Note: the PDK is modified. The flow below ran on ASAP7 with modified .lib files, in which the cells' delays, pin capacitances and power were randomly rescaled. The results are therefore not those of the original ASAP7. The other PDK files (.lef, .gds, wire RC) are unchanged.

File: config.mk
export PLATFORM = asap7
export DESIGN_NAME = phase_cmd_parser
export DESIGN_NICKNAME = d
export VERILOG_FILES = /design/src/rtl/phase_cmd_parser.sv
export SDC_FILE = /design/constraint.sdc
export NUM_CORES = 1
export LEC_CHECK = 0
export ABC_AREA = 1
export BUFFER_PORTS_ARGS = -buffer_cell BUFx4_ASAP7_75t_R
export CAP_MARGIN = 20
export CELL_PAD_IN_SITES_DETAIL_PLACEMENT = 1
export CELL_PAD_IN_SITES_GLOBAL_PLACEMENT = 1
export CORE_ASPECT_RATIO = 0.7
export CORE_MARGIN = 1
export CORE_UTILIZATION = 51
export CORNER = WC
export CTS_BUF_LIST = BUFx4_ASAP7_75t_R BUFx8_ASAP7_75t_R BUFx16f_ASAP7_75t_R
export CTS_CLUSTER_DIAMETER = 30
export DETAILED_ROUTE_END_ITERATION = 10
export PLACE_DENSITY = 0.87
export SYNTH_ARGS = -nofsm -noshare
export SYNTH_HDL_FRONTEND = slang
export SYNTH_SLANG_ARGS = --single-unit
export WC_NLDM_LIB_FILES = /design/modified/asap7sc7p5t_AO_RVT_SS_nldm_211120.lib /design/modified/asap7sc7p5t_INVBUF_RVT_SS_nldm_220122.lib /design/modified/asap7sc7p5t_OA_RVT_SS_nldm_211120.lib /design/modified/asap7sc7p5t_SIMPLE_RVT_SS_nldm_211120.lib /design/modified/asap7sc7p5t_SEQ_RVT_SS_nldm_220123.lib
File: constraint.sdc
# times in ps, capacitances in fF
create_clock -name sys_clk -period 685 [get_ports sys_clk]
set_input_delay 137 -clock sys_clk [delete_from_list [all_inputs] [get_ports sys_clk]]
set_output_delay 137 -clock sys_clk [all_outputs]
set_load 1 [all_outputs]
File: src/rtl/phase_cmd_parser.sv
// Host command byte parser: turns FT245 RX FIFO bytes into phase-table writes,
// bank-swap strobes and the global output enable, dropping and counting bad commands.
module phase_cmd_parser #(
   parameter int NUM_CHANNELS   = 128,
   parameter int PHASE_WIDTH    = 8,
   parameter int TIMEOUT_CYCLES = 65535,
   localparam int AW            = $clog2(NUM_CHANNELS)
) (
   input  logic                   sys_clk,
   input  logic                   rst_n,
   input  logic [7:0]             rxfifo_data,
   input  logic                   rxfifo_empty,
   output logic                   rxfifo_rdreq,
   output logic                   phase_wr_en,
   output logic [AW-1:0]          phase_wr_addr,
   output logic [PHASE_WIDTH-1:0] phase_wr_data,
   output logic                   phase_swap,
   output logic                   out_en,
   output logic                   err_pulse,
   output logic [7:0]             err_count,
   output logic [2:0]             dbg_state_o
);

   localparam int TW = $clog2(TIMEOUT_CYCLES + 1);

   // IDLE is encoded as 0 so a reset parser reads back as idle.
   localparam logic [2:0] ST_IDLE   = 3'd0;
   localparam logic [2:0] ST_S_ADDR = 3'd1;
   localparam logic [2:0] ST_S_DATA = 3'd2;
   localparam logic [2:0] ST_B_ADDR = 3'd3;
   localparam logic [2:0] ST_B_CNT  = 3'd4;
   localparam logic [2:0] ST_B_DATA = 3'd5;
   localparam logic [2:0] ST_E_ARG  = 3'd6;

   logic [2:0]             state_q, state_d;
   logic [AW-1:0]          addr_q, addr_d;
   logic [7:0]             cnt_q, cnt_d;
   logic                   bad_q, bad_d;
   logic [TW-1:0]          timer_q, timer_d;
   logic                   byte_valid_q;
   logic                   out_en_q, out_en_d;
   logic                   wr_en_q, wr_en_d;
   logic [AW-1:0]          wr_addr_q, wr_addr_d;
   logic [PHASE_WIDTH-1:0] wr_data_q, wr_data_d;
   logic                   swap_q, swap_d;
   logic                   err_q, err_d;
   logic [7:0]             err_cnt_q, err_cnt_d;
   logic                   addr_bad;
   logic [AW-1:0]          addr_next;

   assign rxfifo_rdreq = !rxfifo_empty;
   assign addr_bad     = (32'(rxfifo_data) >= 32'(NUM_CHANNELS));
   assign addr_next    = (addr_q == AW'(NUM_CHANNELS - 1)) ? '0 : addr_q + AW'(1);

   always_comb begin
      state_d   = state_q;
      addr_d    = addr_q;
      cnt_d     = cnt_q;
      bad_d     = bad_q;
      timer_d   = timer_q;
      out_en_d  = out_en_q;
      wr_en_d   = 1'b0;
      wr_addr_d = wr_addr_q;
      wr_data_d = wr_data_q;
      swap_d    = 1'b0;
      err_d     = 1'b0;

      // A byte always clears the idle counter, so abort and byte never collide.
      if (state_q == ST_IDLE || byte_valid_q) begin
         timer_d = '0;
      end else if (timer_q == TW'(TIMEOUT_CYCLES - 1)) begin
         timer_d = '0;
         state_d = ST_IDLE;
         err_d   = 1'b1;
      end else begin
         timer_d = timer_q + TW'(1);
      end

      if (byte_valid_q) begin
         case (state_q)
            ST_IDLE: begin
               case (rxfifo_data)
                  8'h01:   state_d = ST_S_ADDR;
                  8'h02:   swap_d  = 1'b1;
                  8'h03:   state_d = ST_B_ADDR;
                  8'h04:   state_d = ST_E_ARG;
                  default: err_d   = 1'b1;
               endcase
            end
            ST_S_ADDR, ST_B_ADDR: begin
               addr_d  = AW'(rxfifo_data);
               bad_d   = addr_bad;
               err_d   = addr_bad;
               state_d = (state_q == ST_S_ADDR) ? ST_S_DATA : ST_B_CNT;
            end
            ST_S_DATA: begin
               wr_en_d   = !bad_q;
               wr_addr_d = addr_q;
               wr_data_d = rxfifo_data[PHASE_WIDTH-1:0];
               state_d   = ST_IDLE;
            end
            ST_B_CNT: begin
               cnt_d   = rxfifo_data;
               state_d = (rxfifo_data == 8'd0) ? ST_IDLE : ST_B_DATA;
            end
            ST_B_DATA: begin
               // A bad start address still consumes the burst, just without writes.
               wr_en_d   = !bad_q;
               wr_addr_d = addr_q;
               wr_data_d = rxfifo_data[PHASE_WIDTH-1:0];
               addr_d    = addr_next;
               cnt_d     = cnt_q - 8'd1;
               if (cnt_q == 8'd1) state_d = ST_IDLE;
            end
            ST_E_ARG: begin
               out_en_d = rxfifo_data[0];
               state_d  = ST_IDLE;
            end
            default: state_d = ST_IDLE;
         endcase
      end

      err_cnt_d = (err_d && err_cnt_q != 8'hFF) ? err_cnt_q + 8'd1 : err_cnt_q;
   end

   always_ff @(posedge sys_clk or negedge rst_n) begin
      if (!rst_n) begin
         state_q      <= ST_IDLE;
         addr_q       <= '0;
         cnt_q        <= '0;
         bad_q        <= 1'b0;
         timer_q      <= '0;
         byte_valid_q <= 1'b0;
         out_en_q     <= 1'b0;
         wr_en_q      <= 1'b0;
         wr_addr_q    <= '0;
         wr_data_q    <= '0;
         swap_q       <= 1'b0;
         err_q        <= 1'b0;
         err_cnt_q    <= '0;
      end else begin
         state_q      <= state_d;
         addr_q       <= addr_d;
         cnt_q        <= cnt_d;
         bad_q        <= bad_d;
         timer_q      <= timer_d;
         byte_valid_q <= rxfifo_rdreq;
         out_en_q     <= out_en_d;
         wr_en_q      <= wr_en_d;
         wr_addr_q    <= wr_addr_d;
         wr_data_q    <= wr_data_d;
         swap_q       <= swap_d;
         err_q        <= err_d;
         err_cnt_q    <= err_cnt_d;
      end
   end

   assign phase_wr_en   = wr_en_q;
   assign phase_wr_addr = wr_addr_q;
   assign phase_wr_data = wr_data_q;
   assign phase_swap    = swap_q;
   assign out_en        = out_en_q;
   assign err_pulse     = err_q;
   assign err_count     = err_cnt_q;
   assign dbg_state_o   = state_q;

endmodule

File: asap7_excerpts/config.mk
# From asap7/config.mk (excerpt)
# A value set with ?= is a default, which the design's own settings replace.
export DONT_USE_CELLS          = *x1p*_ASAP7* *xp*_ASAP7*
export DONT_USE_CELLS          += SDF* ICG*
export PLACE_DENSITY ?= 0.60
export MIN_ROUTING_LAYER       ?= M2
export MIN_CLK_ROUTING_LAYER   ?= M4
export MAX_ROUTING_LAYER       ?= M7
File: asap7_excerpts/tech.lef
# From asap7/lef/asap7_tech_1x_201209.lef (excerpt)
LAYER M1
  TYPE ROUTING ;
  DIRECTION VERTICAL ;
  PITCH 0.036 ;
  WIDTH 0.018 ;
END M1
LAYER M2
  TYPE ROUTING ;
  DIRECTION HORIZONTAL ;
  WIDTH 0.018 ;
  PITCH 0.045 0.036 ;
END M2
LAYER M3
  TYPE ROUTING ;
  DIRECTION VERTICAL ;
  PITCH 0.036 ;
  WIDTH 0.018 ;
END M3
LAYER M4
  TYPE ROUTING ;
  DIRECTION HORIZONTAL ;
  PITCH 0.048 ;
  WIDTH 0.024 ;
END M4
LAYER M5
  TYPE ROUTING ;
  DIRECTION VERTICAL ;
  PITCH 0.048 ;
  WIDTH 0.024 ;
END M5
LAYER M6
  TYPE ROUTING ;
  DIRECTION HORIZONTAL ;
  PITCH 0.064 ;
  WIDTH 0.032 ;
END M6
LAYER M7
  TYPE ROUTING ;
  DIRECTION VERTICAL ;
  PITCH 0.064 ;
  WIDTH 0.032 ;
  TYPE ROUTING ;
  DIRECTION VERTICAL ;
END M7
# From asap7/lef/asap7sc7p5t_28_R_1x_220121a.lef (excerpt)
SITE asap7sc7p5t
  CLASS CORE ;
  SIZE 0.054 BY 0.270 ;
END asap7sc7p5t
File: asap7_excerpts/setRC.tcl
# From asap7/setRC.tcl (excerpt)
# Resistance in kohm and capacitance in fF, per um of wire. Final timing uses extracted values instead.
set_layer_rc -layer M2 -resistance 4.62311E-02 -capacitance 1.84542E-01
set_layer_rc -layer M3 -resistance 3.63251E-02 -capacitance 1.53955E-01
set_layer_rc -layer M4 -resistance 2.03083E-02 -capacitance 1.89434E-01
set_layer_rc -layer M5 -resistance 1.93005E-02 -capacitance 1.71593E-01
set_layer_rc -layer M6 -resistance 1.18619E-02 -capacitance 1.76146E-01
set_layer_rc -layer M7 -resistance 1.25311E-02 -capacitance 1.47030E-01
set_wire_rc -signal -resistance 3.23151E-02 -capacitance 1.73323E-01
set_wire_rc -clock -resistance 5.13971E-02 -capacitance 1.44549E-01
File: asap7_excerpts/modified/cells.lib
/* modified .lib: these are not the original PDK's values */
/* An excerpt, not the whole library; the values are the modified ones that the flow read. It holds,
   for a selection of cell families, the type with the most total area after synthesis of run 1.
   Some cells of the worst setup path after layout of run 1 are included. Delay tables are given for
   some arcs of that path, cut to the rows and columns near its slews and loads. Where several
   tables fit an arc's edges, the slowest sets its delay; tables that set no delay on this path are
   left out. The other tables are samples, cut to their first index points. All files have the units
   and conditions of the first. Everything else is left out. */
/* /design/modified/asap7sc7p5t_AO_RVT_SS_nldm_211120.lib (modified) */
library (asap7sc7p5t_AO_RVT_SS_nldm_211120) {
  delay_model : table_lookup;
  capacitive_load_unit (1,ff);
  leakage_power_unit : "1pW";
  time_unit : "1ps";
  voltage_unit : "1V";
  nom_voltage : 0.63;
  lu_table_template (delay_template_7x7_x1) {
    variable_1 : input_net_transition;
    variable_2 : total_output_net_capacitance;
  }
  power_lut_template (power_template_7x7_x1) {
    variable_1 : input_transition_time;
    variable_2 : total_output_net_capacitance;
  }
  cell (AO21x1_ASAP7_75t_R) {
    area : 0.08748;
    leakage_power () {
      value : 2297.62;
    }
    pin (Y) {
      direction : output;
      function : "(A1 * A2) + (B)";
      timing () {
        related_pin : "B";
        timing_sense : positive_unate;
        timing_type : combinational;
        when : "(!A1 * A2)";
        cell_rise (delay_template_7x7_x1) {
          index_1 ("40, 80");
          index_2 ("0.72, 1.44");
          values ( \
            "32.2106, 37.4534", \
            "40.548, 45.865" \
          );
        }
      }
      internal_power () {
        related_pin : "B";
        when : "(!A1 * !A2)";
        rise_power (power_template_7x7_x1) {
          index_1 ("5, 10");
          index_2 ("0.72, 1.44");
          values ( \
            "0.0776134, 0.0801594", \
            "0.0753652, 0.0780098" \
          );
        }
      }
    }
    pin (A1) {
      direction : input;
      capacitance : 0.668858;
    }
    pin (A2) {
      direction : input;
      capacitance : 0.686728;
    }
    pin (B) {
      direction : input;
      capacitance : 0.687883;
    }
  }
}
/* /design/modified/asap7sc7p5t_INVBUF_RVT_SS_nldm_220122.lib (modified) */
library (asap7sc7p5t_INVBUF_RVT_SS_nldm_211120) {
  lu_table_template (delay_template_7x7_x1) {
    variable_1 : input_net_transition;
    variable_2 : total_output_net_capacitance;
  }
  cell (BUFx6f_ASAP7_75t_R) {
    area : 0.1458;
    leakage_power () {
      value : 7694.49;
    }
    pin (Y) {
      direction : output;
      function : "A";
      timing () {
        related_pin : "A";
        timing_sense : positive_unate;
        timing_type : combinational;
        cell_rise (delay_template_7x7_x1) {
          index_1 ("5, 10, 20");
          index_2 ("2.88, 5.76");
          values ( \
            "22.3815, 26.5102", \
            "24.4546, 28.6536", \
            "28.4384, 32.5327" \
          );
        }
      }
    }
    pin (A) {
      direction : input;
      capacitance : 1.30951;
    }
  }
  cell (INVx1_ASAP7_75t_R) {
    area : 0.04374;
    leakage_power () {
      value : 1145.6;
    }
    pin (Y) {
      direction : output;
      function : "!A";
    }
    pin (A) {
      direction : input;
      capacitance : 0.636643;
    }
  }
  cell (INVx2_ASAP7_75t_R) {
    area : 0.05832;
    pin (Y) {
      direction : output;
      function : "!A";
      timing () {
        related_pin : "A";
        timing_sense : negative_unate;
        timing_type : combinational;
        cell_fall (delay_template_7x7_x1) {
          index_1 ("40, 80, 160");
          index_2 ("5.76, 11.52, 23.04");
          values ( \
            "37.8121, 54.6349, 88.1456", \
            "51.9678, 73.0104, 106.697", \
            "71.1182, 100.978, 143.263" \
          );
        }
      }
    }
    pin (A) {
      direction : input;
      capacitance : 1.2203;
    }
  }
}
/* /design/modified/asap7sc7p5t_OA_RVT_SS_nldm_211120.lib (modified) */
library (asap7sc7p5t_OA_RVT_SS_nldm_211120) {
  lu_table_template (delay_template_7x7_x1) {
    variable_1 : input_net_transition;
    variable_2 : total_output_net_capacitance;
  }
  cell (OA21x2_ASAP7_75t_R) {
    area : 0.10206;
    leakage_power () {
      value : 3493.95;
    }
    pin (Y) {
      direction : output;
      function : "(A1 * B) + (A2 * B)";
      timing () {
        related_pin : "A1";
        timing_sense : positive_unate;
        timing_type : combinational;
        cell_rise (delay_template_7x7_x1) {
          index_1 ("40, 80, 160");
          index_2 ("5.76, 11.52");
          values ( \
            "69.6292, 92.5663", \
            "82.5336, 105.541", \
            "100.419, 123.431" \
          );
        }
      }
    }
    pin (A1) {
      direction : input;
      capacitance : 0.666907;
    }
    pin (A2) {
      direction : input;
      capacitance : 0.705801;
    }
    pin (B) {
      direction : input;
      capacitance : 0.69109;
    }
  }
}
/* /design/modified/asap7sc7p5t_SIMPLE_RVT_SS_nldm_211120.lib (modified) */
library (asap7sc7p5t_SIMPLE_RVT_SS_nldm_211120) {
  lu_table_template (delay_template_7x7_x1) {
    variable_1 : input_net_transition;
    variable_2 : total_output_net_capacitance;
  }
  power_lut_template (power_template_7x7_x1) {
    variable_1 : input_transition_time;
    variable_2 : total_output_net_capacitance;
  }
  cell (AND2x2_ASAP7_75t_R) {
    area : 0.08748;
    leakage_power () {
      value : 4313.66;
    }
    pin (Y) {
      direction : output;
      function : "(A * B)";
      internal_power () {
        related_pin : "B";
        rise_power (power_template_7x7_x1) {
          index_1 ("5, 10, 20");
          index_2 ("1.44, 2.88, 5.76");
          values ( \
            "0.102748, 0.107225, 0.111201", \
            "0.101491, 0.105671, 0.109756", \
            "0.0988633, 0.102735, 0.106592" \
          );
        }
      }
    }
    pin (A) {
      direction : input;
      capacitance : 0.434071;
    }
    pin (B) {
      direction : input;
      capacitance : 0.475676;
    }
  }
  cell (AND3x2_ASAP7_75t_R) {
    area : 0.10206;
    pin (Y) {
      direction : output;
      function : "(A * B * C)";
      timing () {
        related_pin : "A";
        timing_sense : positive_unate;
        timing_type : combinational;
        cell_rise (delay_template_7x7_x1) {
          index_1 ("20, 40, 80");
          index_2 ("5.76, 11.52, 23.04");
          values ( \
            "51.8751, 68.5856, 100.414", \
            "57.2621, 73.9497, 105.772", \
            "66.6491, 83.3791, 115.252" \
          );
        }
      }
    }
    pin (A) {
      direction : input;
      capacitance : 0.531626;
    }
    pin (B) {
      direction : input;
      capacitance : 0.494198;
    }
    pin (C) {
      direction : input;
      capacitance : 0.525955;
    }
  }
  cell (NAND2x1_ASAP7_75t_R) {
    area : 0.08748;
    leakage_power () {
      value : 2600.74;
    }
    pin (Y) {
      direction : output;
      function : "(!A) + (!B)";
      timing () {
        related_pin : "A";
        timing_sense : negative_unate;
        timing_type : combinational;
        cell_rise (delay_template_7x7_x1) {
          index_1 ("5, 10");
          index_2 ("0.72, 1.44, 2.88");
          values ( \
            "17.9645, 23.6608, 34.8133", \
            "19.9377, 25.6829, 36.8818" \
          );
        }
      }
    }
    pin (A) {
      direction : input;
      capacitance : 0.813911;
    }
    pin (B) {
      direction : input;
      capacitance : 0.813511;
    }
  }
  cell (NOR2x1_ASAP7_75t_R) {
    area : 0.08748;
    leakage_power () {
      value : 2637.43;
    }
    pin (Y) {
      direction : output;
      function : "(!A * !B)";
      timing () {
        related_pin : "B";
        timing_sense : negative_unate;
        timing_type : combinational;
        cell_rise (delay_template_7x7_x1) {
          index_1 ("80, 160");
          index_2 ("0.72, 1.44, 2.88");
          values ( \
            "31.7704, 42.2407, 59.3275", \
            "38.6225, 52.9056, 75.6761" \
          );
        }
      }
    }
    pin (A) {
      direction : input;
      capacitance : 0.855587;
    }
    pin (B) {
      direction : input;
      capacitance : 0.869645;
    }
  }
  cell (OR3x1_ASAP7_75t_R) {
    area : 0.08748;
    leakage_power () {
      value : 2992.33;
    }
    pin (Y) {
      direction : output;
      function : "(A) + (B) + (C)";
      timing () {
        related_pin : "A";
        timing_sense : positive_unate;
        timing_type : combinational;
        cell_rise (delay_template_7x7_x1) {
          index_1 ("5, 10, 20");
          index_2 ("0.72, 1.44, 2.88");
          values ( \
            "16.7482, 20.9911, 29.1214", \
            "18.2665, 22.5303, 30.6989", \
            "21.2945, 25.5356, 33.6114" \
          );
        }
      }
    }
    pin (A) {
      direction : input;
      capacitance : 0.626064;
    }
    pin (B) {
      direction : input;
      capacitance : 0.582429;
    }
    pin (C) {
      direction : input;
      capacitance : 0.583023;
    }
  }
  cell (TIEHIx1_ASAP7_75t_R) {
    area : 0.04374;
    leakage_power () {
      value : 1.70407;
    }
    pin (H) {
      direction : output;
      function : "1";
    }
  }
  cell (XOR2x2_ASAP7_75t_R) {
    area : 0.16038;
    leakage_power () {
      value : 5431.02;
    }
    pin (Y) {
      direction : output;
      function : "(A * !B) + (!A * B)";
      timing () {
        related_pin : "A";
        timing_sense : positive_unate;
        timing_type : combinational;
        when : "!B";
        cell_rise (delay_template_7x7_x1) {
          index_1 ("5, 10");
          index_2 ("1.44, 2.88, 5.76");
          values ( \
            "31.4247, 37.2331, 47.2408", \
            "32.8103, 38.6063, 48.607" \
          );
        }
      }
    }
    pin (A) {
      direction : input;
      capacitance : 0.982816;
    }
    pin (B) {
      direction : input;
      capacitance : 1.04534;
    }
  }
}
/* /design/modified/asap7sc7p5t_SEQ_RVT_SS_nldm_220123.lib (modified) */
library (asap7sc7p5t_SEQ_RVT_SS_nldm_220123) {
  lu_table_template (delay_template_7x7) {
    variable_1 : input_net_transition;
    variable_2 : total_output_net_capacitance;
  }
  power_lut_template (passive_power_template_7x1) {
    variable_1 : input_transition_time;
  }
  cell (DFFASRHQNx1_ASAP7_75t_R) {
    area : 0.37908;
    leakage_power () {
      value : 6527.16;
    }
    pin (QN) {
      direction : output;
      function : "IQN";
      timing () {
        related_pin : "CLK";
        timing_sense : non_unate;
        timing_type : rising_edge;
        cell_fall (delay_template_7x7) {
          index_1 ("10, 20, 40");
          index_2 ("5.76, 11.52, 23.04");
          values ( \
            "85.8745, 108.112, 147.614", \
            "88.385, 110.609, 150.156", \
            "93.077, 115.325, 154.858" \
          );
        }
      }
    }
    pin (CLK) {
      direction : input;
      capacitance : 0.438322;
      internal_power () {
        when : "(!D * !RESETN * !SETN * !QN)";
        rise_power (passive_power_template_7x1) {
          index_1 ("5, 10");
          values ( \
            "0.248354, 0.246514" \
          );
        }
      }
    }
    pin (D) {
      direction : input;
      capacitance : 0.533089;
    }
    pin (RESETN) {
      direction : input;
      capacitance : 0.711065;
    }
    pin (SETN) {
      direction : input;
      capacitance : 1.03667;
    }
    ff (IQN,IQNN) {
      clear : "!SETN";
      clocked_on : "CLK";
      next_state : "!D";
      preset : "!RESETN";
    }
  }
}
Results with the modified .lib:
---- Word level (Yosys, flattened, before mapping) ----
Index checks and enable logic that the tools add are counted.
word-level totals
  bits in registers ....................... 63
  output and inout bits ................... 31
  logic and storage cells ................. 71
cells by class
  $add $sub $neg .......................... 4
  order comparisons ....................... 1
  eq/ne operators ......................... 14
  muxes and demuxes ....................... 23
  reductions and logical operators ........ 16
operators with widths
  cell                                                                number
  16-bit 2-to-1 mux                                                   2
  3-bit 2-to-1 mux                                                    6
  16-bit by 1-bit adder with 16-bit output, second input constant     1
  16-bit == test, second input constant                               1
  8-bit by 1-bit == test with 1-bit output, second input constant     2
  8-bit by 2-bit == test with 1-bit output, second input constant     2
  8-bit one-hot mux with 2 select lines                               1
  7-bit one-hot mux with 2 select lines                               1
  3-bit one-hot mux with 4 select lines                               1
  2-bit AND reduction                                                 5
  3-bit == test, second input constant                                3
  1-bit 2-to-1 mux                                                    9
  3-bit one-hot mux with 3 select lines                               1
  8-bit by 1-bit adder with 8-bit output, second input constant       1
  8-bit by 3-bit == test with 1-bit output, second input constant     1
  8-bit greater-or-equal comparator, second input constant            1
  8-bit zero test                                                     1
  8-bit inequality test, second input constant                        1
  8-bit by 1-bit subtractor with 8-bit output, second input constant  1
  7-bit by 1-bit adder with 7-bit output, second input constant       1
  7-bit == test, second input constant                                1
  7-bit 2-to-1 mux                                                    1
  3-bit by 2-bit == test with 1-bit output, second input constant     2
  2-bit nonzero test                                                  2
  other kinds (8)                                                     10

---- Longest topological paths before layout ----
Gate-level depths: netlist of run 1.
  depth in word-level cells ............... 7
  mapped depth ............................ 10

---- Worst setup path before layout of run 1 ----
No wires, ideal clock.
  kind .................................... input port to flip-flop
  start point ............................. input rxfifo_data[3]
  end point ............................... register err_cnt_q[5] (netlist: err_count[5])
  arrival ................................. 398.4 ps
  data required time ...................... 662.5 ps
  path slack .............................. 264.1 ps
  stages .................................. 9
  path buffers ............................ 1
  cell sequence ........................... INVx1 AND2x2 AND2x2 OAI21x1 NAND3x1 NAND2x2 BUFx12f AND3x1 OR2x2
between the ends
  word-level cells in the longest chain between the ends .. 6
  elaborated cells between the ends (all ways) .. 10
  those cells by class .................... 1 x order compare; 4 x eq/ne; 3 x mux; 2 x reduce/logical
ends and longest elaborated chain
  item                                                              line  RTL
  start: declaration                                                11    input logic [7:0] rxfifo_data,
  8-bit by 3-bit == test with 1-bit output (tied with other cells)  82    case (rxfifo_data)
  4-bit OR reduction (no source line)                               n/a
  1-bit 2-to-1 mux                                                  82
  1-bit one-hot mux with 2 select lines *                           80    case (state_q)
  1-bit 2-to-1 mux *                                                79    if (byte_valid_q) begin
  net err_d                                                         46    logic err_q, err_d;
  1-bit logical AND *                                               123   err_cnt_d = (err_d && err_cnt_q != 8'hFF) ? err_cnt_q + 8'd1 : err_cnt_q;
  end signal: assignment                                            154   err_cnt_q <= err_cnt_d;
  end: declaration                                                  47    logic [7:0] err_cnt_q, err_cnt_d;
Mark *: on every way through the listed nets, which the timed path passes. The rest lies on a longest branch.
A chain may end at the register's enable or synchronous reset.

---- Worst setup path in the final report of run 1 ----
  start point ............................. register state_q[2] (netlist: dbg_state_o[2])
  end point ............................... register wr_addr_q[6] (netlist: phase_wr_addr[6])
between the ends
  word-level cells in the longest chain between the ends .. 3
  elaborated cells between the ends (all ways) .. 4
  those cells by class .................... 2 x eq/ne; 2 x reduce/logical
ends and longest elaborated chain
  item                                                                       line  RTL
  start: declaration                                                         35    logic [2:0] state_q, state_d;
  start signal: assignment                                                   142   state_q <= state_d;
  3-bit == test or 3-bit by 2-bit == test with 1-bit output (tied branches)  80
  2-bit OR reduction (no source line) *                                      n/a
  2-bit AND reduction (no source line) *                                     n/a
  end signal: assignment                                                     150   wr_addr_q <= wr_addr_d;
  end: declaration                                                           43    logic [AW-1:0] wr_addr_q, wr_addr_d;
Mark *: on every way between the ends. The rest lies on a longest branch, timed or not.

---- Use of the excerpt's cells after synthesis of run 1 ----
instances and area
  cell              number  area of all instances (um2)
  DFFASRHQNx1       63      23.882
  AND2x2            40      3.499
  AO21x1            34      2.974
  INVx1             58      2.537
  NOR2x1            25      2.187
  XOR2x2            10      1.604
  OA21x2            15      1.531
  NAND2x1           11      0.962
  OR3x1             11      0.962
  INVx2             8       0.467
  AND3x2            3       0.306
  BUFx6f            2       0.292
  TIEHIx1           1       0.044
  other types (21)  109     11.751
  all cells         390     52.998

---- Slew, load and delay along the final worst setup path of run 1 ----
With extracted wires. A load is pins plus wire; the timer also models wire resistance, so a delay can differ from the table's value at that load.
start of the path
  kind .................................... flip-flop to flip-flop
  clock arrival at the launching flip-flop .. 101.8 ps
arcs
  cell         pins       edges         wire delay to the input (ps)  input transition (ps)  fanout  output load (fF)  cell delay (ps)
  DFFASRHQNx1  CLK -> QN  rise -> fall  0.0                           35.1                   6       6.48              94.5
  INVx5        A -> Y     fall -> rise  0.5                           65.3                   7       5.77              34.2
  AND3x2       A -> Y     rise -> rise  0.2                           41.2                   20      19.80             95.9
  OA21x2       A1 -> Y    rise -> rise  0.7                           134.2                  16      10.46             112.2
  INVx2        A -> Y     rise -> fall  2.2                           105.6                  16      12.87             85.4
  NOR2x1       B -> Y     fall -> rise  0.6                           104.5                  1       0.79              35.0
  AO21x1       B -> Y     rise -> rise  0.1                           47.9                   1       0.59              32.9
at the end point
  arrival ................................. 596.2 ps
  data required time ...................... 765.5 ps
  path slack .............................. 169.3 ps

Results with the modified .lib:
==> impl_summary.log, run 1 <==
INFO  metric clock_skew = 7.59 ps
INFO  metric synthMostInstantiatedCell = DFFASRHQNx1_ASAP7_75t_R
INFO  metric peakVddDrop = 1.57 mV
INFO  metric port_buffers = 41
INFO  metric use_m4 = 3.50%
INFO  metric root_buffer = BUFx4_ASAP7_75t_R
INFO  metric start_kind = register
INFO  metric worst_pin_slew = 267 ps
INFO  metric setup.worst_path.end_class = register
INFO  metric outcome = complete, no violations
INFO  metric clkLatencyLatePin = 103 ps
INFO  metric cts_sinks = 63
INFO  metric synth.ff_latch_count = 63
INFO  metric busiest_layer = M2
INFO  metric synth_top_cells_by_count = DFFASRHQNx1_ASAP7_75t_R (63), INVx1_ASAP7_75t_R (58), AND2x2_ASAP7_75t_R (40)
INFO  metric drt_first_iter_violations = 85
INFO  metric critical-path-max-stage-delay = 112 ps
INFO  metric routabilityCongestion = 0.574
INFO  metric timing.hold.worst.class = register to register
INFO  metric postSynth.asyncResetShare = 100%
INFO  metric post-route-util = 61.2%
INFO  metric crit_path_max_fanout = 20
INFO  metric dp.final_hpwl = 793 um
INFO  metric maxSlewViolCount = 0
INFO  metric die_width = 14.2 um
INFO  metric gr-usage-m3 = 16.2%
INFO  metric num_io_pins = 42
INFO  metric grt_overflow_total = 0
INFO  metric timing_hold_violations_final = 0
INFO  metric die_boundary_height = 10.5 um
INFO  metric area_contributors_post_synth = DFFASRHQNx1_ASAP7_75t_R (45%), AND2x2_ASAP7_75t_R (6.6%), AND3x1_ASAP7_75t_R (6.4%), AO21x1_ASAP7_75t_R (5.6%), INVx1_ASAP7_75t_R (4.8%)
INFO  metric arrival = 596 ps
INFO  metric synth_top_cell_by_area = DFFASRHQNx1_ASAP7_75t_R
INFO  metric critPathKind = register to register
INFO  metric worst_path_max_delay_cell = OA21x2_ASAP7_75t_R
INFO  metric placementRows = 31
INFO  metric total_power = 427 uW
INFO  metric synth_ff_type = DFFASRHQNx1_ASAP7_75t_R
INFO  metric cts.htree.levels = 3
INFO  metric cts_setup_buffers = 0
INFO  metric vias = 3695
INFO  metric worst_slew_margin_rel = 16.6%
INFO  metric synth_area_per_cell = 0.136 um2
INFO  metric syn-cell-area = 53.0 um2
INFO  metric clk_path_buf_depth = 2
INFO  metric r2r_setup_slack = 169 ps
INFO  metric routed_wire_length_per_instance = 1.86 um
INFO  metric design.die.area = 149 um2
INFO  metric critical-path-top-delay-family = compound AO/OA/AOI/OAI gates
INFO  metric post_cts_resize_count = 0
INFO  metric final.fill_count = 770
INFO  metric number_of_iterations_in_the_first_detailed_routing_pass = 4
INFO  metric drc_errors = 0
INFO  metric first_global_vias = 3466
INFO  metric netlist.area_leader.share = 45.1%
INFO  metric finalCriticalPeriod = 516 ps
INFO  metric critPathRequiredTime = 766 ps
INFO  metric route.antenna.remaining_nets = 0
INFO  metric core_area = 102 um2
INFO  metric period_share = 75.3%
INFO  metric holdBufCountCts = 0
INFO  metric drive_above_1_share = 30.7%
INFO  metric path_buf_inv = 2
INFO  metric yosys_warnings = 1
INFO  metric total_global_route_track_usage = 9.04%
INFO  metric areaGrowthSynthToFinish = 17.4%
INFO  metric cts_tree = built
INFO  metric leakage = 1070 nW
INFO  metric clk_pin_slew = 35 ps
INFO  metric grt_pass1_wl = 1700 um
INFO  metric grt_setup_unrepaired = no
INFO  metric num-nets-final = 505
INFO  metric netlist_instances = 390
INFO  metric fmax = 1940 MHz
INFO  metric vias_per_cell = 6.59
INFO  metric start_util = 52.1%
INFO  metric synth_cell_type_count = 34
INFO  metric wirelength = 1040 um
INFO  metric timing.setup.tns = 0 ps
INFO  metric synth-seq-area-share = 45.1%
INFO  metric drv_cap = 0
INFO  metric maximum_number_of_pins_on_one_net_before_global_route_repair = 64
INFO  metric setup_violations = 0
INFO  metric cts_made_buffers = 9
INFO  metric global_route.usage.m2 = 22.7%
INFO  metric total_power_divided_by_cell_area = 6860 nW/um2
INFO  metric critical_path.cell_chain = INVx5 -> AND3x2 -> OA21x2 -> INVx2 -> NOR2x1 -> AO21x1
INFO  metric antenna-diode-count = 0
sequential cells by signal, summed over array words and instances, names as in the netlist:
| register | flops |
|---|---|
| phase_wr_addr | 7 |
| err_count | 8 |
| phase_wr_data | 8 |
| dbg_state_o | 3 |
| out_en | 1 |
| phase_swap | 1 |
| addr_q | 7 |
| cnt_q | 8 |
| byte_valid_q | 1 |
| timer_q | 16 |
| err_pulse | 1 |
| bad_q | 1 |
| phase_wr_en | 1 |
logic make-up (layout without fill, tap and decap cells):
kind of cell	count (synthesis)	after routing	share of synthesized area, %
AOI/OAI and AO/OA	80	80	15.8
other	1	63	0.0825
DFF	63	63	45.1
buffers and inverters	80	127	8.56
xor gates and xnor gates	13	13	3.93
and+or+nand+nor	153	153	26.6
stage by stage:
step / hold WS [ps] / setup slack [ps] / instance area (um2) / cells
6_report: 63.4 / 169 / 62.2 / 561
4_1_cts: 63.4 / 171 / 62.2 / 561
5_1_grt: 59.5 / 148 / 62.2 / 561
3_5_place_dp: 63.7 / 177 / 60.6 / 545
3_3_place_gp: 63.0 / 183 / 60.6 / 545
2_1_floorplan: 61.1 / 264 / 55.7 / 452
layout make-up:
type	count	area [um2]	area share, %
clock buffer	13	1.47	2.37
clock inverter	3	0.204	0.328
inverter	70	3.38	5.44
multi-input combinational	246	24.5	39.4
sequential	63	23.9	38.4
tap	62	1.81	2.91
tie	63	2.76	4.43
timing repair buffer	41	4.18	6.72
cell usage in the layout (no fill, tap or decap), types with 2 or more instances in the layout:
cell type / Yosys / final
INVx2_ASAP7_75t_R: 8 / 10
XOR2x2_ASAP7_75t_R: 10 / 10
OA21x2_ASAP7_75t_R: 15 / 15
NOR2x2_ASAP7_75t_R: 2 / 2
OR4x1_ASAP7_75t_R: 2 / 2
AND3x1_ASAP7_75t_R: 39 / 39
DFFASRHQNx1_ASAP7_75t_R: 63 / 63
OAI21x1_ASAP7_75t_R: 11 / 11
AND2x2_ASAP7_75t_R: 40 / 40
NAND3x1_ASAP7_75t_R: 3 / 3
TIEHIx1_ASAP7_75t_R: 1 / 63
BUFx4_ASAP7_75t_R: 0 / 52
OR2x2_ASAP7_75t_R: 8 / 8
INVx4_ASAP7_75t_R: 1 / 2
AOI22x1_ASAP7_75t_R: 8 / 8
OR3x1_ASAP7_75t_R: 11 / 11
AND4x1_ASAP7_75t_R: 6 / 6
NOR2x1_ASAP7_75t_R: 25 / 25
BUFx8_ASAP7_75t_R: 0 / 2
AO21x1_ASAP7_75t_R: 34 / 34
INVx1_ASAP7_75t_R: 58 / 58
XNOR2x2_ASAP7_75t_R: 3 / 3
AOI21x1_ASAP7_75t_R: 11 / 11
AND3x2_ASAP7_75t_R: 3 / 3
NAND2x1_ASAP7_75t_R: 11 / 11
NAND2x2_ASAP7_75t_R: 2 / 2
worst register-to-register path, stage by stage (launching register included):
cell and delay [ps]:
DFFASRHQNx1_ASAP7_75t_R 94, INVx5_ASAP7_75t_R 35, AND3x2_ASAP7_75t_R 96, OA21x2_ASAP7_75t_R 113, INVx2_ASAP7_75t_R 88, NOR2x1_ASAP7_75t_R 36, AO21x1_ASAP7_75t_R 33
final timing paths:
kind                                startpoint          endpoint  cells past startpoint
worst max register to register  dbg_state_o[2]  phase_wr_addr[6]                      6
worst max-delay path            dbg_state_o[2]  phase_wr_addr[6]                      6
worst min-delay path                 addr_q[3]         addr_q[3]                      1
worst min register to register       addr_q[3]         addr_q[3]                      1
min in group asynchronous                rst_n        timer_q[3]                      1
max in group asynchronous                rst_n  phase_wr_data[6]                      1
where the power goes:
group          switching, mW  internal (mW)
Combinational         0.0999         0.0943
Clock                 0.0312         0.0360
Sequential            0.0277          0.137
Total                  0.159          0.267
routing by layer:
layer | share of wire, % | vias to the layer above | wire length (um)
M7 | 0 | - | 0
M6 | 0 | 0 | 0
M5 | 2.2 | 0 | 23
M4 | 11 | 24 | 117
M3 | 44 | 206 | 464
M2 | 42 | 2067 | 438
M1 | - | 1398 | -
Note: power is estimated with default switching activity, not from simulation.
==> run 2, diff against run 1 <==
--- a/config.mk
+++ b/config.mk
@@ -12,12 +12,12 @@
 export CELL_PAD_IN_SITES_GLOBAL_PLACEMENT = 1
 export CORE_ASPECT_RATIO = 0.7
 export CORE_MARGIN = 1
-export CORE_UTILIZATION = 51
+export CORE_UTILIZATION = 43
 export CORNER = WC
 export CTS_BUF_LIST = BUFx4_ASAP7_75t_R BUFx8_ASAP7_75t_R BUFx16f_ASAP7_75t_R
 export CTS_CLUSTER_DIAMETER = 30
 export DETAILED_ROUTE_END_ITERATION = 10
-export PLACE_DENSITY = 0.87
+export PLACE_DENSITY = 0.79
 export SYNTH_ARGS = -nofsm -noshare
 export SYNTH_HDL_FRONTEND = slang
 export SYNTH_SLANG_ARGS = --single-unit
==> constraint.sdc (replaced) <==
# times in ps, capacitances in fF
create_clock -name sys_clk -period 440 [get_ports sys_clk]
set_input_delay 88 -clock sys_clk [delete_from_list [all_inputs] [get_ports sys_clk]]
set_output_delay 88 -clock sys_clk [all_outputs]
set_load 1 [all_outputs]
Results with the modified .lib:
==> run 2 against run 1 <==
Effect of this change:
- hold slack worse by 53 ps
- critical endpoint is now cnt_q[3]
- routed wire length up 5.8%
- clock skew rose by 0.58 ps
- largest power group unchanged
- highest routed layer unchanged
==> impl_summary.log, run 2 (synthesized netlist as in run 1, its figures left out) <==
INFO  metric outcome = complete, no violations
INFO  metric clk_path_buf_depth = 2 (unchanged)
INFO  metric final_cell_mix = DFFASRHQNx1_ASAP7_75t_R (63), TIEHIx1_ASAP7_75t_R (63), INVx1_ASAP7_75t_R (58), BUFx4_ASAP7_75t_R (50), AND2x2_ASAP7_75t_R (40)
INFO  metric drive_above_1_share = 34.3% (+3.7 points)
INFO  metric grt_pass1_wl = 1780 um (+4.6%)
INFO  metric maximum_number_of_pins_on_one_net_before_global_route_repair = 64 (unchanged)
INFO  metric post_cts_resize_count = 0 (unchanged)
INFO  metric total_power = 673 uW (+58%)
INFO  metric crit_start = dbg_state_o[0]
INFO  metric first_global_vias = 3566 (+2.9%)
INFO  metric start_kind = register
INFO  metric peakVddDrop = 2.53 mV (+61%)
INFO  metric cts_made_buffers = 9 (unchanged)
INFO  metric core_area = 121 um2 (+19%)
INFO  metric setup.worst_path.end_class = register
INFO  metric worst_slew_margin_rel = 20.3% (+3.7 points)
INFO  metric placedCellCount = 579 (+6.2%)
INFO  metric drc_errors = 0 (unchanged)
INFO  metric worstHoldStart = rxfifo_empty
INFO  metric number_of_iterations_in_the_first_detailed_routing_pass = 4 (unchanged)
INFO  metric setup_violations = 0 (unchanged)
INFO  metric vias = 3797 (+2.8%)
INFO  metric dp.final_hpwl = 852 um (+7.6%)
INFO  metric leakage = 1130 nW (+5.7%)
INFO  metric drt_first_iter_violations = 95 (+12%)
INFO  metric die_width = 15.3 um (+7.6%)
INFO  metric period_share = 95.2% (+20 points)
INFO  metric start_util = 43.6% (-8.5 points)
INFO  metric routabilityCongestion = 0.595 (+3.6%)
INFO  metric timing_hold_violations_final = 0 (unchanged)
INFO  metric critPathRequiredTime = 537 ps (-229 ps)
INFO  metric cts.htree.levels = 3 (unchanged)
INFO  metric port_buffers = 41 (unchanged)
INFO  metric placementRows = 34 (+9.7%)
INFO  metric num_io_pins = 42 (unchanged)
INFO  metric die_boundary_height = 11.3 um (+7.2%)
INFO  metric design.die.area = 172 um2 (+15%)
INFO  metric timing.hold.worst.class = input port to register
INFO  metric placedInstanceArea = 63.0 um2 (+4.1%)
INFO  metric cts_setup_buffers = 0 (unchanged)
INFO  metric areaGrowthSynthToFinish = 21.7%
INFO  metric regToRegStartpoint = dbg_state_o[0]
INFO  metric cts_sinks = 63 (unchanged)
INFO  metric total_power_divided_by_cell_area = 10400 nW/um2 (+52%)
INFO  metric antenna-diode-count = 0 (unchanged)
INFO  metric cts_tree = built
INFO  metric design_area = 64.5 um2 (+3.7%)
INFO  metric total_global_route_track_usage = 8.20% (-0.84 points)
INFO  metric regMostFlops = timer_q
INFO  metric crit_path_max_fanout = 17 (-15%)
INFO  metric route.antenna.remaining_nets = 0 (unchanged)
INFO  metric fmax = 2390 MHz (+23%)
INFO  metric clk_pin_slew = 40 ps (+4 ps)
INFO  metric clock_skew = 8.16 ps (+0.576 ps)
INFO  metric clkLatencyLatePin = 105 ps (+2 ps)
INFO  metric num-nets-final = 533 (+5.5%)
INFO  metric timing.setup.tns = 0 ps (unchanged)
INFO  metric final.fill_count = 880 (+14%)
INFO  metric grt_overflow_total = 0 (unchanged)
INFO  metric root_buffer = BUFx4_ASAP7_75t_R
INFO  metric holdBufCountCts = 0 (unchanged)
INFO  metric grt_setup_unrepaired = no
INFO  metric routed_wire_length_per_instance = 1.86 um (-0.21%)
INFO  metric drv_cap = 0 (unchanged)
INFO  metric wirelength = 1110 um (+5.8%)
INFO  metric maxSlewViolCount = 0 (unchanged)
INFO  metric critPathKind = register to register
INFO  metric worst_pin_slew = 255 ps (-11.8 ps)
INFO  metric arrival = 516 ps (-80 ps)
INFO  metric finalCriticalPeriod = 419 ps (-96.7 ps)
INFO  metric non_filler_cells_in_the_finished_layout = 595 (+6.1%)
INFO  metric largest_reg_flops = 16 (unchanged)
INFO  metric vias_per_cell = 6.38 (-3.1%)
==> run 2: worst max-delay path: stages, from the launching register on <==
cell and delay [ps]:
DFFASRHQNx1_ASAP7_75t_R 98, INVx4_ASAP7_75t_R 33, AND3x2_ASAP7_75t_R 52, BUFx3_ASAP7_75t_R 71, NOR2x1_ASAP7_75t_R 63, AO21x1_ASAP7_75t_R 45
AO22x1_ASAP7_75t_R 45
==> run 2: final cells by class <==
type                    instances  area (um2)  share of cell area, %
inverters                      70        3.38                   5.24
clock buffers                   9       0.919                   1.42
flip-flops and latches         63        23.9                   37.0
tie cells                      63        2.76                   4.27
repair buffers                 69        6.49                   10.1
multi-input cells             246        24.5                   38.0
clock inverters                 7       0.569                  0.881
well taps                      68        1.98                   3.07
==> run 2: metal layers <==
metal,wire length [um],global-route usage (%),up-vias
M2,478,21.0,2140
M7,0,0,-
M1,-,-,1454
M3,493,14.8,170
M6,0,0,0
M4,106,2.63,33
M5,26,1.96,0
==> run 2: final timing paths <==
kind,to,slack [ps],cells after the start
max,cnt_q[3],21,6
max in group asynchronous,phase_wr_addr[6],329,1
min in group asynchronous,timer_q[3],53,1
max reg2reg,cnt_q[3],21,6
min,byte_valid_q,11,2
min reg2reg,addr_q[4],64,1
==> run 2: report_power, final <==
part / internal, mW / leakage [nW] / switching (mW)
sequential: 0.213 / 226 / 0.0425
combinational: 0.160 / 870 / 0.160
clock: 0.0405 / 34.5 / 0.0562
total: 0.413 / 1130 / 0.258
==> run 2: through the flow <==
step	hold WS [ps]	utilization (%)	setup WS, ps
6_report	10.8	53.1	21.0
5_1_grt	4.20	53.1	10.3
4_1_cts	8.06	53.1	24.9
3_5_place_dp	64.2	51.9	-11.0
3_3_place_gp	62.9	51.9	-1.29
2_1_floorplan	61.1	-	51.6
==> run 3, diff against run 2 <==
--- a/config.mk
+++ b/config.mk
@@ -5,7 +5,6 @@
 export SDC_FILE = /design/constraint.sdc
 export NUM_CORES = 1
 export LEC_CHECK = 0
-export ABC_AREA = 1
 export BUFFER_PORTS_ARGS = -buffer_cell BUFx4_ASAP7_75t_R
 export CAP_MARGIN = 20
 export CELL_PAD_IN_SITES_DETAIL_PLACEMENT = 1
Results with the modified .lib:
==> run 3 against run 2 <==
Effect of this change:
- register-to-register slack worse by 12 ps
- routed wire length is 6.1% lower
- sequential power fell by 11%
- die area decreased by 4.7%
- cell area decreased by 3.8%
- non-clock buffer count grew 3
- combinational power decreased by 40%
- clock power is 30% higher
- sequential share of layout area rose by 1.5 points
- global-route usage is 0.27 points lower
- fmax down 2.8%
- largest power group is now registers
==> impl_summary.log, run 3 <==
INFO  metric outcome = complete, no violations
INFO  metric port_buffers = 41 (unchanged)
INFO  metric netlist.area_leader.share = 47.7% (+2.6 points)
INFO  metric pwr-share-seq = 41.7% (+3.7 points)
INFO  metric clock_skew = 7.64 ps (-0.519 ps)
INFO  metric synthMostInstantiatedCell = DFFASRHQNx1_ASAP7_75t_R
INFO  metric synth-seq-area-share = 47.7% (+2.6 points)
INFO  metric drt_first_iter_violations = 62 (-35%)
INFO  metric routed_wire_length_per_instance = 1.88 um (+1.4%)
INFO  metric placedCellCount = 534 (-7.8%)
INFO  metric syn-cell-area = 50.1 um2 (-5.5%)
INFO  metric synth_simple_gate_area_share = 23.3% (-3.3 points)
INFO  metric cts.htree.levels = 3 (unchanged)
INFO  metric critPathRequiredTime = 519 ps (-18 ps)
INFO  metric cts_tree = built
INFO  metric regMostFlops = timer_q
INFO  metric synth.ff_latch_count = 63 (unchanged)
INFO  metric main_combinational_cell_family_by_area_after_synthesis = simple AND/OR/NAND/NOR gates
INFO  metric wl_m3 = 488 um (-1.0%)
INFO  metric crit_path_max_fanout = 9 (-8)
INFO  metric yosys_warnings = 1 (unchanged)
INFO  metric yosys.area_share.xor_xnor = 2.71% (-1.2 points)
INFO  metric start_kind = register
INFO  metric grt_overflow_total = 0 (unchanged)
INFO  metric maxSlewViolCount = 0 (unchanged)
INFO  metric drive_above_1_share = 30.7% (-3.6 points)
INFO  metric routabilityCongestion = 0.540 (-9.2%)
INFO  metric routedLengthm2 = 450 um (-5.9%)
INFO  metric arrival = 510 ps (-5 ps)
INFO  metric switching_share = 34.0% (-4.4 points)
INFO  metric synth_area_per_cell = 0.142 um2 (+4.7%)
INFO  metric num_io_pins = 42 (unchanged)
INFO  metric worst_pin_slew = 242 ps (-13.0 ps)
INFO  metric first_global_vias = 3477 (-2.5%)
INFO  metric maximum_number_of_pins_on_one_net_before_global_route_repair = 64 (unchanged)
INFO  metric timing.hold.worst.class = input port to register
INFO  metric netSwitchingPower = 186 uW (-28%)
INFO  metric number_of_iterations_in_the_first_detailed_routing_pass = 4 (unchanged)
INFO  metric worst_slew_margin_rel = 24.3% (+4.1 points)
INFO  metric grt_setup_unrepaired = no
INFO  metric largest_reg_flops = 16 (unchanged)
INFO  metric root_buffer = BUFx4_ASAP7_75t_R
INFO  metric vias = 3673 (-3.3%)
INFO  metric placementRows = 33 (-2.9%)
INFO  metric total_power_divided_by_cell_area = 8830 nW/um2 (-15%)
INFO  metric power.combinational.fraction = 35.4% (-12 points)
INFO  metric timing_hold_violations_final = 0 (unchanged)
INFO  metric finalCriticalPeriod = 431 ps (+12.3 ps)
INFO  metric cts_setup_buffers = 0 (unchanged)
INFO  metric synth_compound_gate_area_share = 19.3% (+3.5 points)
INFO  metric postSynth.asyncResetShare = 100% (unchanged)
INFO  metric setup_violations = 0 (unchanged)
INFO  metric synth_cell_type_count = 32 (-5.9%)
INFO  metric design.die.area = 164 um2 (-4.7%)
INFO  metric power_report.internal_total = 361 uW (-13%)
INFO  metric peakVddDrop = 2.33 mV (-7.8%)
INFO  metric hold_ws = 11.6 ps (+0.845 ps)
INFO  metric synth_top_cell_by_area = DFFASRHQNx1_ASAP7_75t_R
INFO  metric clk_pin_slew = 37 ps (-2 ps)
INFO  metric clk_path_buf_depth = 2 (unchanged)
INFO  metric drv_cap = 0 (unchanged)
INFO  metric total_power = 548 uW (-19%)
INFO  metric period_share = 98.0% (+2.8 points)
INFO  metric die_width = 14.9 um (-2.4%)
INFO  metric synth_top_cells_by_count = DFFASRHQNx1_ASAP7_75t_R (63), INVx1_ASAP7_75t_R (46), AO21x1_ASAP7_75t_R (34)
INFO  metric final_cell_mix = DFFASRHQNx1_ASAP7_75t_R (63), TIEHIx1_ASAP7_75t_R (63), BUFx4_ASAP7_75t_R (50), INVx1_ASAP7_75t_R (46), AO21x1_ASAP7_75t_R (34)
INFO  metric clkLatencyLatePin = 105 ps (about the same)
INFO  metric core_area = 115 um2 (-5.7%)
INFO  metric cts_made_buffers = 9 (unchanged)
INFO  metric total_global_route_track_usage = 7.93% (-0.27 points)
INFO  metric antenna-diode-count = 0 (unchanged)
INFO  metric holdBufCountCts = 0 (unchanged)
INFO  metric setup.worst_path.end_class = register
INFO  metric num-nets-final = 491 (-7.9%)
INFO  metric drc_errors = 0 (unchanged)
INFO  metric synth_ff_type = DFFASRHQNx1_ASAP7_75t_R
INFO  metric route.antenna.remaining_nets = 0 (unchanged)
INFO  metric power.share.clock = 22.9% (+8.5 points)
INFO  metric vias_per_cell = 6.67 (+4.5%)
INFO  metric fmax = 2320 MHz (-2.8%)
INFO  metric timing.setup.tns = 0 ps (unchanged)
INFO  metric post_cts_resize_count = 0 (unchanged)
INFO  metric finalWorstSetupSlack = 8.73 ps (-12.3 ps)
INFO  metric leakage = 1110 nW (-2.2%)
INFO  metric dp_worst_setup_slack = -7.08 ps (+3.93 ps)
INFO  metric grt_pass1_wl = 1710 um (-4.2%)
INFO  metric areaGrowthSynthToFinish = 24.0%
INFO  metric critPathKind = register to register
INFO  metric start_util = 43.7% (+0.086 points)
INFO  metric netlist_instances = 352 (-9.7%)
INFO  metric die_boundary_height = 11.0 um (-2.3%)
INFO  metric dr_wl_m4 = 76 um (-28%)
INFO  metric synth-adder-area-share = 0% (unchanged)
INFO  metric non_filler_cells_in_the_finished_layout = 551 (-7.4%)
INFO  metric dp.final_hpwl = 775 um (-9.1%)
INFO  metric area_contributors_post_synth = DFFASRHQNx1_ASAP7_75t_R (48%), AO21x1_ASAP7_75t_R (5.9%), OA21x2_ASAP7_75t_R (4.3%), NAND2x1_ASAP7_75t_R (4.2%), INVx1_ASAP7_75t_R (4.0%)
INFO  metric cts_sinks = 63 (unchanged)
INFO  metric wirelength = 1040 um (-6.1%)
run 3: changes by cell type in the layout (fill, tap and decap cells not counted), sizes merged, moves of 8 or more:
cell,change
AND2,-24
AND3,-22
INV,-26
NAND2,+11
NOR2,-15
OA211,+9
OR3,+8
OR4,+8
run 3: power by group through the flow:
stage	clock (mW)	combinational, mW	sequential (mW)
finish	0.126	0.194	0.228
global placement	0	0.191	0.232
detailed placement	0	0.195	0.233
global route	0.132	0.204	0.231
CTS	0.127	0.195	0.229
floorplan	0	0.137	0.224
run 3: per-layer routing:
| layer | part of all wire, % | vias up | track usage [%] |
|---|---|---|---|
| M4 | 7.3 | 34 | 2.18 |
| M3 | 47 | 187 | 15.1 |
| M1 | - | 1380 | - |
| M6 | 0 | 0 | 0 |
| M5 | 2.1 | 0 | 2.04 |
| M7 | 0 | - | 0 |
| M2 | 43 | 2072 | 19.5 |
run 3: path summary, 6_finish.rpt:
kind,from,end,slack (ps),cells past startpoint
hold reg to reg,err_count[4],err_count[4],67,1
setup / recovery,timer_q[4],err_count[0],9,5
max in group asynchronous,rst_n,timer_q[4],332,1
hold / removal,rxfifo_empty,byte_valid_q,12,2
setup reg to reg,timer_q[4],err_count[0],9,5
min in group asynchronous,rst_n,err_count[4],54,1
run 3: final cells by class:
class                           count  area (um2)
Sequential cell                    63        23.9
Multi-Input combinational cell    224        22.7
Inverter                           47        2.07
Tap cell                           66        1.92
Timing Repair Buffer               72        6.69
Fill cell                         817        52.4
Tie cell                           63        2.76
Clock buffer                       12        1.74
Clock inverter                      4       0.321
run 3: critical path, stage by stage, from the launching register on:
cell,delay (ps)
DFFASRHQNx1_ASAP7_75t_R,69
OR5x1_ASAP7_75t_R,82
OR5x1_ASAP7_75t_R,83
NOR3x2_ASAP7_75t_R,61
OA21x2_ASAP7_75t_R,74
XNOR2x1_ASAP7_75t_R,36
run 3: cells by family (layout without fill, tap and decap cells):
| group | count (synthesis) | in the layout |
|---|---|---|
| AOI/OAI and AO/OA | 92 | 92 |
| xor gates and xnor gates | 8 | 8 |
| buffers and inverters | 64 | 135 |
| DFF | 63 | 63 |
| other | 1 | 63 |
| and+or+nand+nor | 124 | 124 |
run 3: stage by stage:
step / utilization [%] / instance area, um2
2_1_floorplan: - / 52.8
3_3_place_gp: 52.3 / 59.9
3_5_place_dp: 52.3 / 59.9
4_1_cts: 54.1 / 62.0
5_1_grt: 54.2 / 62.1
6_report: 54.2 / 62.1
